File: src/rtl/alu_op_sequencer.sv
// Micro-op sequencer in front of the 8-bit ALU: holds a small register file, issues
// one ALU evaluation per accepted op, then captures the result and ZCNO flags.
module alu_op_sequencer #(
    parameter int NREGS = 4,
    parameter int W = 8,
    localparam int RW = $clog2(NREGS)
) (
    input  logic          CLK,
    input  logic          RSTn,
    input  logic          op_valid,
    output logic          op_ready,
    input  logic          op_kind,
    input  logic [3:0]    op_funsel,
    input  logic [RW-1:0] op_dst,
    input  logic [RW-1:0] op_srca,
    input  logic [RW-1:0] op_srcb,
    input  logic          op_wb,
    input  logic [W-1:0]  op_imm,
    output logic [W-1:0]  alu_a,
    output logic [W-1:0]  alu_b,
    output logic [3:0]    alu_funsel,
    input  logic [W-1:0]  alu_out,
    input  logic [3:0]    alu_zcno,
    output logic          done,
    output logic [W-1:0]  done_result,
    output logic [3:0]    done_flags,
    input  logic [RW-1:0] dbg_sel,
    output logic [W-1:0]  dbg_data
);

    typedef enum logic [1:0] {IDLE, ISSUE, CAPTURE, DONE} stateT;

    stateT state, nextState;

    logic [W-1:0]  regs [NREGS];
    logic [3:0]    latFunsel;
    logic [RW-1:0] latDst;
    logic [RW-1:0] latSrcA;
    logic [RW-1:0] latSrcB;
    logic          latWb;
    logic          accept;

    assign accept   = op_valid && (state == IDLE);
    assign dbg_data = regs[dbg_sel];

    always_ff @(posedge CLK or negedge RSTn) begin
        if (!RSTn) begin
            state <= IDLE;
        end else begin
            state <= nextState;
        end
    end

    // Operands reach the ALU only during ISSUE; every other state drives the pass-A-of-zero
    // pattern so the ALU's fed-back carry is applied exactly once per op.
    always_comb begin
        nextState  = state;
        op_ready   = 1'b0;
        done       = 1'b0;
        alu_a      = '0;
        alu_b      = '0;
        alu_funsel = 4'b0000;
        case (state)
            IDLE: begin
                op_ready = 1'b1;
                if (op_valid) begin
                    nextState = op_kind ? DONE : ISSUE;
                end
            end
            ISSUE: begin
                alu_a      = regs[latSrcA];
                alu_b      = regs[latSrcB];
                alu_funsel = latFunsel;
                nextState  = CAPTURE;
            end
            CAPTURE: begin
                nextState = DONE;
            end
            DONE: begin
                done      = 1'b1;
                nextState = IDLE;
            end
            default: begin
                nextState = IDLE;
            end
        endcase
    end

    always_ff @(posedge CLK or negedge RSTn) begin
        if (!RSTn) begin
            latFunsel <= '0;
            latDst    <= '0;
            latSrcA   <= '0;
            latSrcB   <= '0;
            latWb     <= 1'b0;
        end else if (accept) begin
            latFunsel <= op_funsel;
            latDst    <= op_dst;
            latSrcA   <= op_srca;
            latSrcB   <= op_srcb;
            latWb     <= op_wb;
        end
    end

    // Single write port: load writes at the accept edge, ALU ops at the CAPTURE exit edge.
    always_ff @(posedge CLK or negedge RSTn) begin
        if (!RSTn) begin
            for (int i = 0; i < NREGS; i++) begin
                regs[i] <= '0;
            end
            done_result <= '0;
            done_flags  <= '0;
        end else if (accept && op_kind) begin
            regs[op_dst] <= op_imm;
            done_result  <= op_imm;
        end else if (state == CAPTURE) begin
            done_result <= alu_out;
            done_flags  <= alu_zcno;
            if (latWb) begin
                regs[latDst] <= alu_out;
            end
        end
    end

endmodule
File: config.mk
export PLATFORM = ihp-sg13g2
export DESIGN_NAME = alu_op_sequencer
export DESIGN_NICKNAME = d
export VERILOG_FILES = /design/src/rtl/alu_op_sequencer.sv
export SDC_FILE = /design/constraint.sdc
export NUM_CORES = 1
export LEC_CHECK = 0
export BUFFER_PORTS_ARGS = -buffer_cell sg13g2_buf_2
export CORE_MARGIN = 20
export CORE_UTILIZATION = 25
export DETAILED_ROUTE_END_ITERATION = 8
export PLACE_DENSITY_LB_ADDON = 0.3
export SLEW_MARGIN = 10
export SYNTH_ARGS = -nofsm -noshare
export SYNTH_HDL_FRONTEND = slang
export SYNTH_SLANG_ARGS = --single-unit
File: constraint.sdc
create_clock -name CLK -period 1.5 [get_ports CLK]
set_clock_uncertainty 0.05 [all_clocks]
set_input_delay 0.15 -clock CLK [delete_from_list [all_inputs] [get_ports CLK]]
set_output_delay 0.15 -clock CLK [all_outputs]
set_load 0.005 [all_outputs]
==> flow_summary.json, run 1 <==
{
  "die_h_um": 192,
  "syn_area_per_cell_um2": 21.1,
  "wl_metal4_um": 225,
  "finalMaxSlewViolations": 0,
  "cpMostUsedCell": "buf_2",
  "antennaDiodeCount": 0,
  "route.detailed.drc": 0,
  "routed-wl-metal3_mm": 6.09,
  "cp_cell_sequence": "buf_2 > mux4_1 > and2_1 > buf_2",
  "cp_top_family": "buffers and inverters",
  "post-cts-setup-buffer-count": 0,
  "drt_wl_total_mm": 13.3,
  "grt_pass1_vias": 2747,
  "hp-class": "primary input to flop",
  "n_tap_cell": 0,
  "multi_input_area_um2": 2600,
  "cts-root-buf": "buf_8",
  "initial_core_util_pct": 25.8,
  "critPathRequiredTime_ns": 1.30,
  "layout_setup_ws_ns": 0.128,
  "grt_use_total_pct": 4.98,
  "finalCriticalPeriod_ns": 1.37,
  "worst_setup_path_end_kind": "output pin",
  "gr-total-overflow": 0,
  "synth-seq-cells": 57,
  "status": "finished, violations left",
  "core_um2": 22400,
  "slowest_stage": "mux4_1",
  "dp_hpwl_mm": 10.7,
  "drive_gt1_share_pct": 27.7,
  "syn_nets": 311,
  "ys_seq_area_share_pct": 48.4,
  "dr.pass1.iters": 4,
  "syn_inst": 274,
  "p_sw_mw": 1.93,
  "dr_total_vias": 2525,
  "power_leakage_nw": 976,
  "comb_power_share_pct": 29.6,
  "cts_buffers": 17,
  "p_int_mw": 6.19,
  "endpoint": "alu_b[1]",
  "power_density_nw_per_um2": 1080,
  "drv_fanout": 1,
  "rrSetupSlack_ns": 0.26,
  "p_seq_share_pct": 43.4,
  "total_power_mw": 8.12,
  "finalCritPeriodShare_pct": 91.5,
  "max_stage_delay_ns": 0.28,
  "cp_data_arrival_time_ns": 1.17,
  "worst-path-stages": 4,
  "critPathLaunchType": "flop",
  "dieArea_um2": 36800,
  "grt_max_degree": 17,
  "cts_tree": "built",
  "antenna_found_initial": 0,
  "io_pins": 79,
  "clkPwrFrac_pct": 26.9,
  "clk_latency_ns": 0.29,
  "cp.buffers_inverters": 2,
  "preCtsSetupSlack_ns": 0.269,
  "seq_area_um2": 2790,
  "finalSetupViolations": 0,
  "layout.nets": 437,
  "reg2regPathDepth": 5,
  "netlist_area_um2": 5770,
  "timing.rr.start": "state[1]",
  "clock-sinks": 57,
  "wl_per_cell_um": 33.0,
  "fmaxAchievable_mhz": 729,
  "worst-path-max-fanout": 7,
  "crit_path_start": "latSrcB[0]",
  "syn_to_final_growth_pct": 30.7,
  "ys_types": 21,
  "swShare_pct": 23.7,
  "via_per_inst": 6.23,
  "wirelength_metal2_mm": 7.03,
  "rsz0062_at_grt": "false",
  "yosys_warnings": 1,
  "ant_nets": 0,
  "path_class": "flop to output pin",
  "violations": "max-fanout violations",
  "row_count": 39,
  "tns_ns": 0,
  "ir_worst_vdd_mv": 21.9,
  "drt_iter0_markers": 128,
  "gp_congestion": 0.503,
  "cts_buffer_depth": 2,
  "grt_pass1_wl_mm": 19.7,
  "fillers": 1460,
  "tightest_slew_ns": 0.287,
  "io_buffers": 78,
  "clk_pin_slew_ns": 0.03,
  "die_x_um": 192,
  "cap_violations": 0,
  "timing.final.hold_violations": 0,
  "r2r_end": "latFunsel[3]",
  "maxSlewHeadroom_pct": 88.6,
  "htreeDepth": 4
}
## how the worst min path moves through the flow
stage / start / endpoint / slack [ns] / depth (start not counted)
finish: op_imm[3] / done_result[3] / 0.04 / 2
global route: op_imm[1] / done_result[1] / 0.02 / 2
CTS: alu_zcno[2] / done_flags[2] / 0.00001 / 2
detailed placement: state[0] / state[0] / 0.26 / 1
global placement: state[0] / state[0] / 0.25 / 1
floorplan: RSTn / done_flags[0] / 0.20 / 0
## synth_stat cells
cell type	count	area (um2)
nor2_1	2	14.5
nand2b_1	1	9.07
a22oi_1	32	347
nor2_2	1	10.9
buf_4	1	14.5
nand2_1	5	36.3
buf_1	8	58.1
dfrbpq_1	57	2790
nor4_2	4	87.1
nand3b_1	1	12.7
mux2_1	29	526
a21oi_1	1	9.07
or2_1	5	45.4
and2_1	21	191
nor2b_1	2	18.1
o21ai_1	34	308
buf_8	4	94.3
inv_1	36	196
buf_2	2	18.1
mux4_1	24	914
nor3_2	4	65.3
## layer usage
metal   up-vias  global-route usage (%)  share of wire [%]
Metal1     1334                       -                  -
Metal2     1146                    12.1                 53
Metal4        0                       0                1.7
Metal5        -                       0                  0
Metal3       45                    8.26                 46
## cell type report
cell class	count	area share, %
multi-input cells	166	34.5
repair buffers	122	15.5
inverters	36	2.60
clock buffers	17	9.94
flip-flops and latches	57	37.0
clock inverters	7	0.505
## worst reg2reg max path, stage by stage, from the launching register on
cell	delay (ns)
dfrbpq_1	0.22
or2_1	0.21
inv_1	0.09
nand2_1	0.22
buf_1	0.18
mux2_1	0.15
## flip-flops by register name, summed over array words and instances (netlist names)
| name | cells |
|---|---|
| latSrcA | 2 |
| latWb | 1 |
| latDst | 2 |
| done_flags | 4 |
| done_result | 8 |
| state | 2 |
| latSrcB | 2 |
| regs | 32 |
| latFunsel | 4 |
## cell usage in the layout, fill, tap and decap left out, drive strengths merged
cell,n
o21ai,34
nor4,4
and2,21
nor3,4
buf,125
nand3b,1
dfrbpq,57
mux2,29
mux4,24
nor2b,2
or2,5
nor2,3
a21oi,1
nand2b,1
a22oi,32
dlygate4sd3,14
nand2,5
inv,43
## stage by stage
stage	area, um2	hold slack (ns)	cells	util, %
after detailed placement	6520	0.257	367	29.2
after floorplan	5770	0.197	274	-
final	7540	0.0371	405	33.7
after global routing	7540	0.0168	405	33.7
after global placement	6520	0.248	367	29.2
after CTS	7510	0.0000146	403	33.6
## kinds of logic after synthesis
group                  after synthesis  synth area share [%]
AO/OA/AOI/OAI                       67                  11.5
flip-flops                          57                  48.4
multiplexers                        53                  25.0
AND/OR/NAND/NOR                     46                  8.49
buffers and inverters               51                  6.61
## power by group through the flow
stage,logic (mW),registers [mW],clock network [mW]
2_1_floorplan,1.74,3.40,0
3_3_place_gp,2.39,3.53,0
3_5_place_dp,2.42,3.55,0
4_1_cts,2.45,3.54,2.22
5_1_grt,2.63,3.61,2.29
6_report,2.41,3.53,2.19
## timing repair
item                                    CTS  global route
gates resized for setup                   0             1
hold buffers                             12             2
endpoints found under the setup margin    0            17
endpoints found under the hold margin    12             2
No activity file was read; power rests on OpenSTA's default activity.
==> run 2, diff against run 1 <==
==> constraint.sdc (replaced) <==
create_clock -name CLK -period 1.6 [get_ports CLK]
set_clock_uncertainty 0.05 [all_clocks]
set_input_delay 0.16 -clock CLK [delete_from_list [all_inputs] [get_ports CLK]]
set_output_delay 0.16 -clock CLK [all_outputs]
set_load 0.005 [all_outputs]
==> run 2 against run 1 <==
Effect of this change:
- first-iteration DRC count grew 26%
- the flow still finishes with violations (max-fanout violations)
- clock power decreased by 6%
- total power is 6.3% lower
- combinational power down 7%
- critical path type unchanged
- global-route usage grew 0.13 points
- die area is the same
- register-to-register slack gained 0.10 ns
- final cell count is 2.0% lower
- clock-buffer cell count stayed put
==> flow_summary.json, run 2 (synthesis results as in run 1) <==
{
  "final_common_cell": "buf_2",
  "grt_max_degree": 17,
  "power_leakage_nw": 985,
  "n_tap_cell": 0,
  "hold_depth": 2,
  "layout_common_cells": "83 x buf_2, 57 x dfrbpq_1, 43 x inv_1, 34 x o21ai_1, 32 x a22oi_1",
  "hold-worst-slack_ns": 0.0130,
  "layout.nets": 429,
  "via_per_inst": 6.36,
  "design_area_um2": 7430,
  "r2r_end": "latSrcB[1]",
  "largest_registers": "regs (32), done_result (8)",
  "use_metal4_pct": 0,
  "power_density_nw_per_um2": 1020,
  "total_power_mw": 7.61,
  "drv_fanout": 1,
  "cts_buffers": 17,
  "worst_setup_path_end_kind": "output pin",
  "rrSetupSlack_ns": 0.36,
  "grt_util_metal3_pct": 8.18,
  "clk_pin_slew_ns": 0.03,
  "violations": "max-fanout violations",
  "cts_buffer_depth": 2,
  "io_buffers": 78,
  "cp_data_arrival_time_ns": 1.19,
  "syn_to_final_growth_pct": 28.7,
  "slowest_stage": "mux4_1",
  "largest_register_ffs": 32,
  "row_count": 39,
  "cts_tree": "built",
  "gr-max-usage-layer": "Metal2",
  "drt_wl_total_mm": 13.6,
  "fillers": 1441,
  "antennaDiodeCount": 0,
  "cap_violations": 0,
  "cp_cell_sequence": "buf_2 > mux4_1 > and2_1 > buf_2",
  "die_x_um": 192,
  "timing.final.hold_violations": 0,
  "reg2regPathDepth": 5,
  "route.detailed.drc": 0,
  "io_pins": 79,
  "place_area_um2": 6500,
  "finalSetupViolations": 0,
  "clock-sinks": 57,
  "critPathRequiredTime_ns": 1.39,
  "die_h_um": 192,
  "min_to": "done_flags[1]",
  "core_um2": 22400,
  "finalCritPeriodShare_pct": 87.6,
  "cp_top_family": "buffers and inverters",
  "finalMaxSlewViolations": 0,
  "ant_nets": 0,
  "finalCriticalPeriod_ns": 1.40,
  "dr.pass1.iters": 4,
  "regMostFlops": "regs",
  "fmaxAchievable_mhz": 713,
  "grt_pass1_vias": 2743,
  "path_class": "flop to output pin",
  "tns_ns": 0,
  "max_stage_delay_ns": 0.28,
  "drt_iter0_markers": 161,
  "grt_pass1_wl_mm": 20.2,
  "tightest_slew_ns": 0.299,
  "htreeDepth": 4,
  "rsz0062_at_grt": "false",
  "timing.rr.start": "state[1]",
  "hp-class": "primary input to flop",
  "critPathLaunchType": "flop",
  "use_metal2_pct": 12.8,
  "ir_worst_vdd_mv": 7.49,
  "dr_total_vias": 2525,
  "worst-path-max-fanout": 7,
  "drive_gt1_share_pct": 27.7,
  "clk_latency_ns": 0.29,
  "hp-start": "alu_zcno[1]",
  "cts-root-buf": "buf_8",
  "gp_congestion": 0.503,
  "grt_use_total_pct": 5.11,
  "status": "finished, violations left",
  "maxSlewHeadroom_pct": 88.1,
  "wl_per_cell_um": 34.2,
  "cp.buffers_inverters": 2,
  "initial_core_util_pct": 25.8,
  "antenna_found_initial": 0,
  "dp_hpwl_mm": 10.8,
  "cpMostUsedCell": "buf_2",
  "dieArea_um2": 36800,
  "gr-total-overflow": 0
}
-- run 2: changes by cell type in the layout (fill, tap and decap cells not counted), sizes merged --
cell,delta
dlygate4sd3,-6
buf,-2
-- run 2: area by class of cell --
type | instances | area (um2) | area share, %
clock inverter | 7 | 38.1 | 0.513
inverter | 36 | 196 | 2.64
sequential | 57 | 2790 | 37.6
multi-input combinational | 166 | 2600 | 35.0
timing repair buffer | 114 | 1050 | 14.1
clock buffer | 17 | 749 | 10.1
-- run 2: what timing repair did --
action | in CTS | in global routing
setup buffers | 0 | 0
setup endpoints to repair | 0 | 8
resized for setup | 0 | 1
hold buffers | 6 | 2
endpoints found under the hold margin | 6 | 2
-- run 2: power breakdown --
part           switching (mW)  total [mW]  internal, mW
Combinational           0.875        2.24          1.37
Clock                   0.554        2.06          1.51
Sequential              0.391        3.31          2.92
Total                    1.82        7.61          5.79
-- run 2: how the worst max path moves through the flow --
stage                     from         end  cells after the start
floorplan             state[0]     regs[0]                      6
global placement      state[1]  latSrcB[0]                      5
detailed placement    state[0]    alu_a[0]                      4
CTS                   state[0]    alu_a[0]                      4
global route          state[0]    alu_a[0]                      4
finish              latSrcA[0]    alu_a[2]                      4
-- run 2: through the flow --
step / std cells / util [%] / setup slack [ns]
6_report: 397 / 33.2 / 0.198
5_1_grt: 397 / 33.2 / 0.0845
4_1_cts: 395 / 33.0 / 0.0413
3_5_place_dp: 365 / 29.1 / 0.356
3_3_place_gp: 365 / 29.1 / 0.415
2_1_floorplan: 274 / - / 0.494
-- run 2: per-layer routing --
layer   up-vias  wire length [um]
Metal4        0               261
Metal2     1163              7240
Metal1     1321                 -
Metal5        -                 0
Metal3       41              6070
==> run 3, diff against run 2 <==
--- a/config.mk
+++ b/config.mk
@@ -10,6 +10,7 @@
 export CORE_UTILIZATION = 25
 export DETAILED_ROUTE_END_ITERATION = 8
 export PLACE_DENSITY_LB_ADDON = 0.3
+export RECOVER_POWER = 25
 export SLEW_MARGIN = 10
 export SYNTH_ARGS = -nofsm -noshare
 export SYNTH_HDL_FRONTEND = slang
==> run 3 against run 2 <==
Effect of this change:
- the flow still finishes with violations (max-fanout violations)
- die area unchanged
- first-iteration DRC count is 16% lower
- sequential share of layout area is essentially flat
- clock power about the same
- critical path depth did not move
- combinational power barely moved
- utilization is essentially flat
- via count is 0.51% higher
- sequential power barely moved
- total power about the same
- global-route usage is the same
- largest power group unchanged
- highest routed layer unchanged
==> flow_summary.json, run 3 (synthesis results as in run 1) <==
{
  "dieArea_um2": 36800,
  "gr-max-usage-layer": "Metal2",
  "cp_data_arrival_time_ns": 1.19,
  "largest_register_ffs": 32,
  "swShare_pct": 23.9,
  "regMostFlops": "regs",
  "endpoint": "alu_a[0]",
  "rsz0062_at_grt": "false",
  "drt_wl_total_mm": 13.6,
  "largest_registers": "regs (32), done_result (8)",
  "antenna_found_initial": 0,
  "wl_per_cell_um": 34.2,
  "clkPwrFrac_pct": 27.1,
  "cts_buffers": 17,
  "critPathLaunchType": "flop",
  "p_seq_share_pct": 43.5,
  "dr_total_vias": 2538,
  "hp-class": "primary input to flop",
  "finalSetupViolations": 0,
  "ir_worst_vdd_mv": 7.49,
  "timing.final.hold_violations": 0,
  "layout_common_cells": "79 x buf_2, 57 x dfrbpq_1, 43 x inv_1, 34 x o21ai_1, 32 x a22oi_1",
  "row_count": 39,
  "die_h_um": 192,
  "grt_util_metal3_pct": 8.18,
  "drt_iter0_markers": 135,
  "violations": "max-fanout violations",
  "status": "finished, violations left",
  "core_um2": 22400,
  "grt_use_total_pct": 5.11,
  "cap_violations": 0,
  "cts-root-buf": "buf_8",
  "io_buffers": 78,
  "grt_pass1_vias": 2743,
  "antennaDiodeCount": 0,
  "dp_hpwl_mm": 10.8,
  "p_sw_mw": 1.82,
  "preCtsSetupSlack_ns": 0.356,
  "drive_gt1_share_pct": 26.7,
  "r2r_end": "latSrcB[1]",
  "dr.pass1.iters": 4,
  "io_pins": 79,
  "finalCritPeriodShare_pct": 87.3,
  "crit_path_start": "latSrcA[0]",
  "tightest_slew_ns": 0.299,
  "drv_fanout": 1,
  "power_density_nw_per_um2": 1030,
  "gr-total-overflow": 0,
  "via_per_inst": 6.39,
  "fmaxAchievable_mhz": 716,
  "path_class": "flop to output pin",
  "reg2regPathDepth": 5,
  "fillers": 1445,
  "cts_tree": "built",
  "comb_power_share_pct": 29.5,
  "critPathRequiredTime_ns": 1.39,
  "timing.rr.start": "state[1]",
  "gp_congestion": 0.503,
  "cts_buffer_depth": 2,
  "finalMaxSlewViolations": 0,
  "layout_setup_ws_ns": 0.203,
  "wirelength_metal2_mm": 7.15,
  "power_leakage_nw": 984,
  "use_metal4_pct": 0,
  "use_metal2_pct": 12.8,
  "initial_core_util_pct": 25.8,
  "worst_setup_path_end_kind": "output pin",
  "route.detailed.drc": 0,
  "clk_pin_slew_ns": 0.03,
  "die_x_um": 192,
  "grt_pass1_wl_mm": 20.2,
  "tns_ns": 0,
  "routed-wl-metal3_mm": 6.10,
  "maxSlewHeadroom_pct": 88.1,
  "clock-sinks": 57,
  "ant_nets": 0,
  "final_common_cell": "buf_2",
  "wl_metal4_um": 335,
  "p_int_mw": 5.79,
  "layout.nets": 429,
  "n_tap_cell": 0,
  "grt_max_degree": 17,
  "clk_latency_ns": 0.29,
  "syn_to_final_growth_pct": 28.6,
  "finalCriticalPeriod_ns": 1.40,
  "rrSetupSlack_ns": 0.36,
  "worst-path-max-fanout": 7,
  "htreeDepth": 4
}
-- run 3: worst max-delay path, stage by stage, from the launching register on --
cell	delay, ns
dfrbpq_1	0.23
buf_2	0.23
mux4_1	0.28
and2_1	0.08
buf_2	0.08
-- run 3: final cells by class --
cell class                      instances  area (um2)  share of cell area (%)
Sequential cell                        57        2790                    37.6
Multi-Input combinational cell        166        2600                    35.0
Timing Repair Buffer                  114        1040                    14.1
Clock buffer                           17         749                    10.1
Inverter                               36         196                    2.64
Clock inverter                          7        38.1                   0.514
-- run 3: power groups by stage --
stage	Clock (mW)	Sequential, mW	Combinational, mW
3_3_place_gp	0	3.31	2.26
4_1_cts	2.08	3.32	2.29
2_1_floorplan	0	3.18	1.63
5_1_grt	2.16	3.39	2.47
6_report	2.06	3.31	2.24
3_5_place_dp	0	3.33	2.27
-- run 3: worst min path at each step --
stage           startpoint       endpoint  cells after the start
2_1_floorplan         RSTn  done_flags[0]                      0
3_3_place_gp      state[0]       state[0]                      1
3_5_place_dp    latSrcA[1]     latSrcA[1]                      1
4_1_cts         op_srca[1]     latSrcA[1]                      2
5_1_grt        alu_zcno[1]  done_flags[1]                      2
6_report       alu_zcno[1]  done_flags[1]                      2
-- run 3: timing repair --
item,CTS,global route
endpoints found under the setup margin,0,8
hold buffers,6,2
hold endpoints to repair,6,2
setup buffers,0,0
gates resized for setup,0,1
-- run 3: per-layer routing --
metal	part of all wire [%]	vias to the layer above
Metal1	-	1318
Metal2	53	1167
Metal3	45	53
Metal4	2.5	0
Metal5	0	-
-- run 3: stage by stage --
step / cells / cell area (um2) / power [mW] / util, % / hold slack, ns
after floorplan: 274 / 5770 / 4.81 / - / 0.207
after global placement: 365 / 6500 / 5.56 / 29.1 / 0.249
after detailed placement: 365 / 6500 / 5.59 / 29.1 / 0.262
after CTS: 395 / 7390 / 7.69 / 33.0 / 0.0000199
after global routing: 397 / 7420 / 8.02 / 33.2 / 0.000260
final: 397 / 7420 / 7.61 / 33.2 / 0.0131
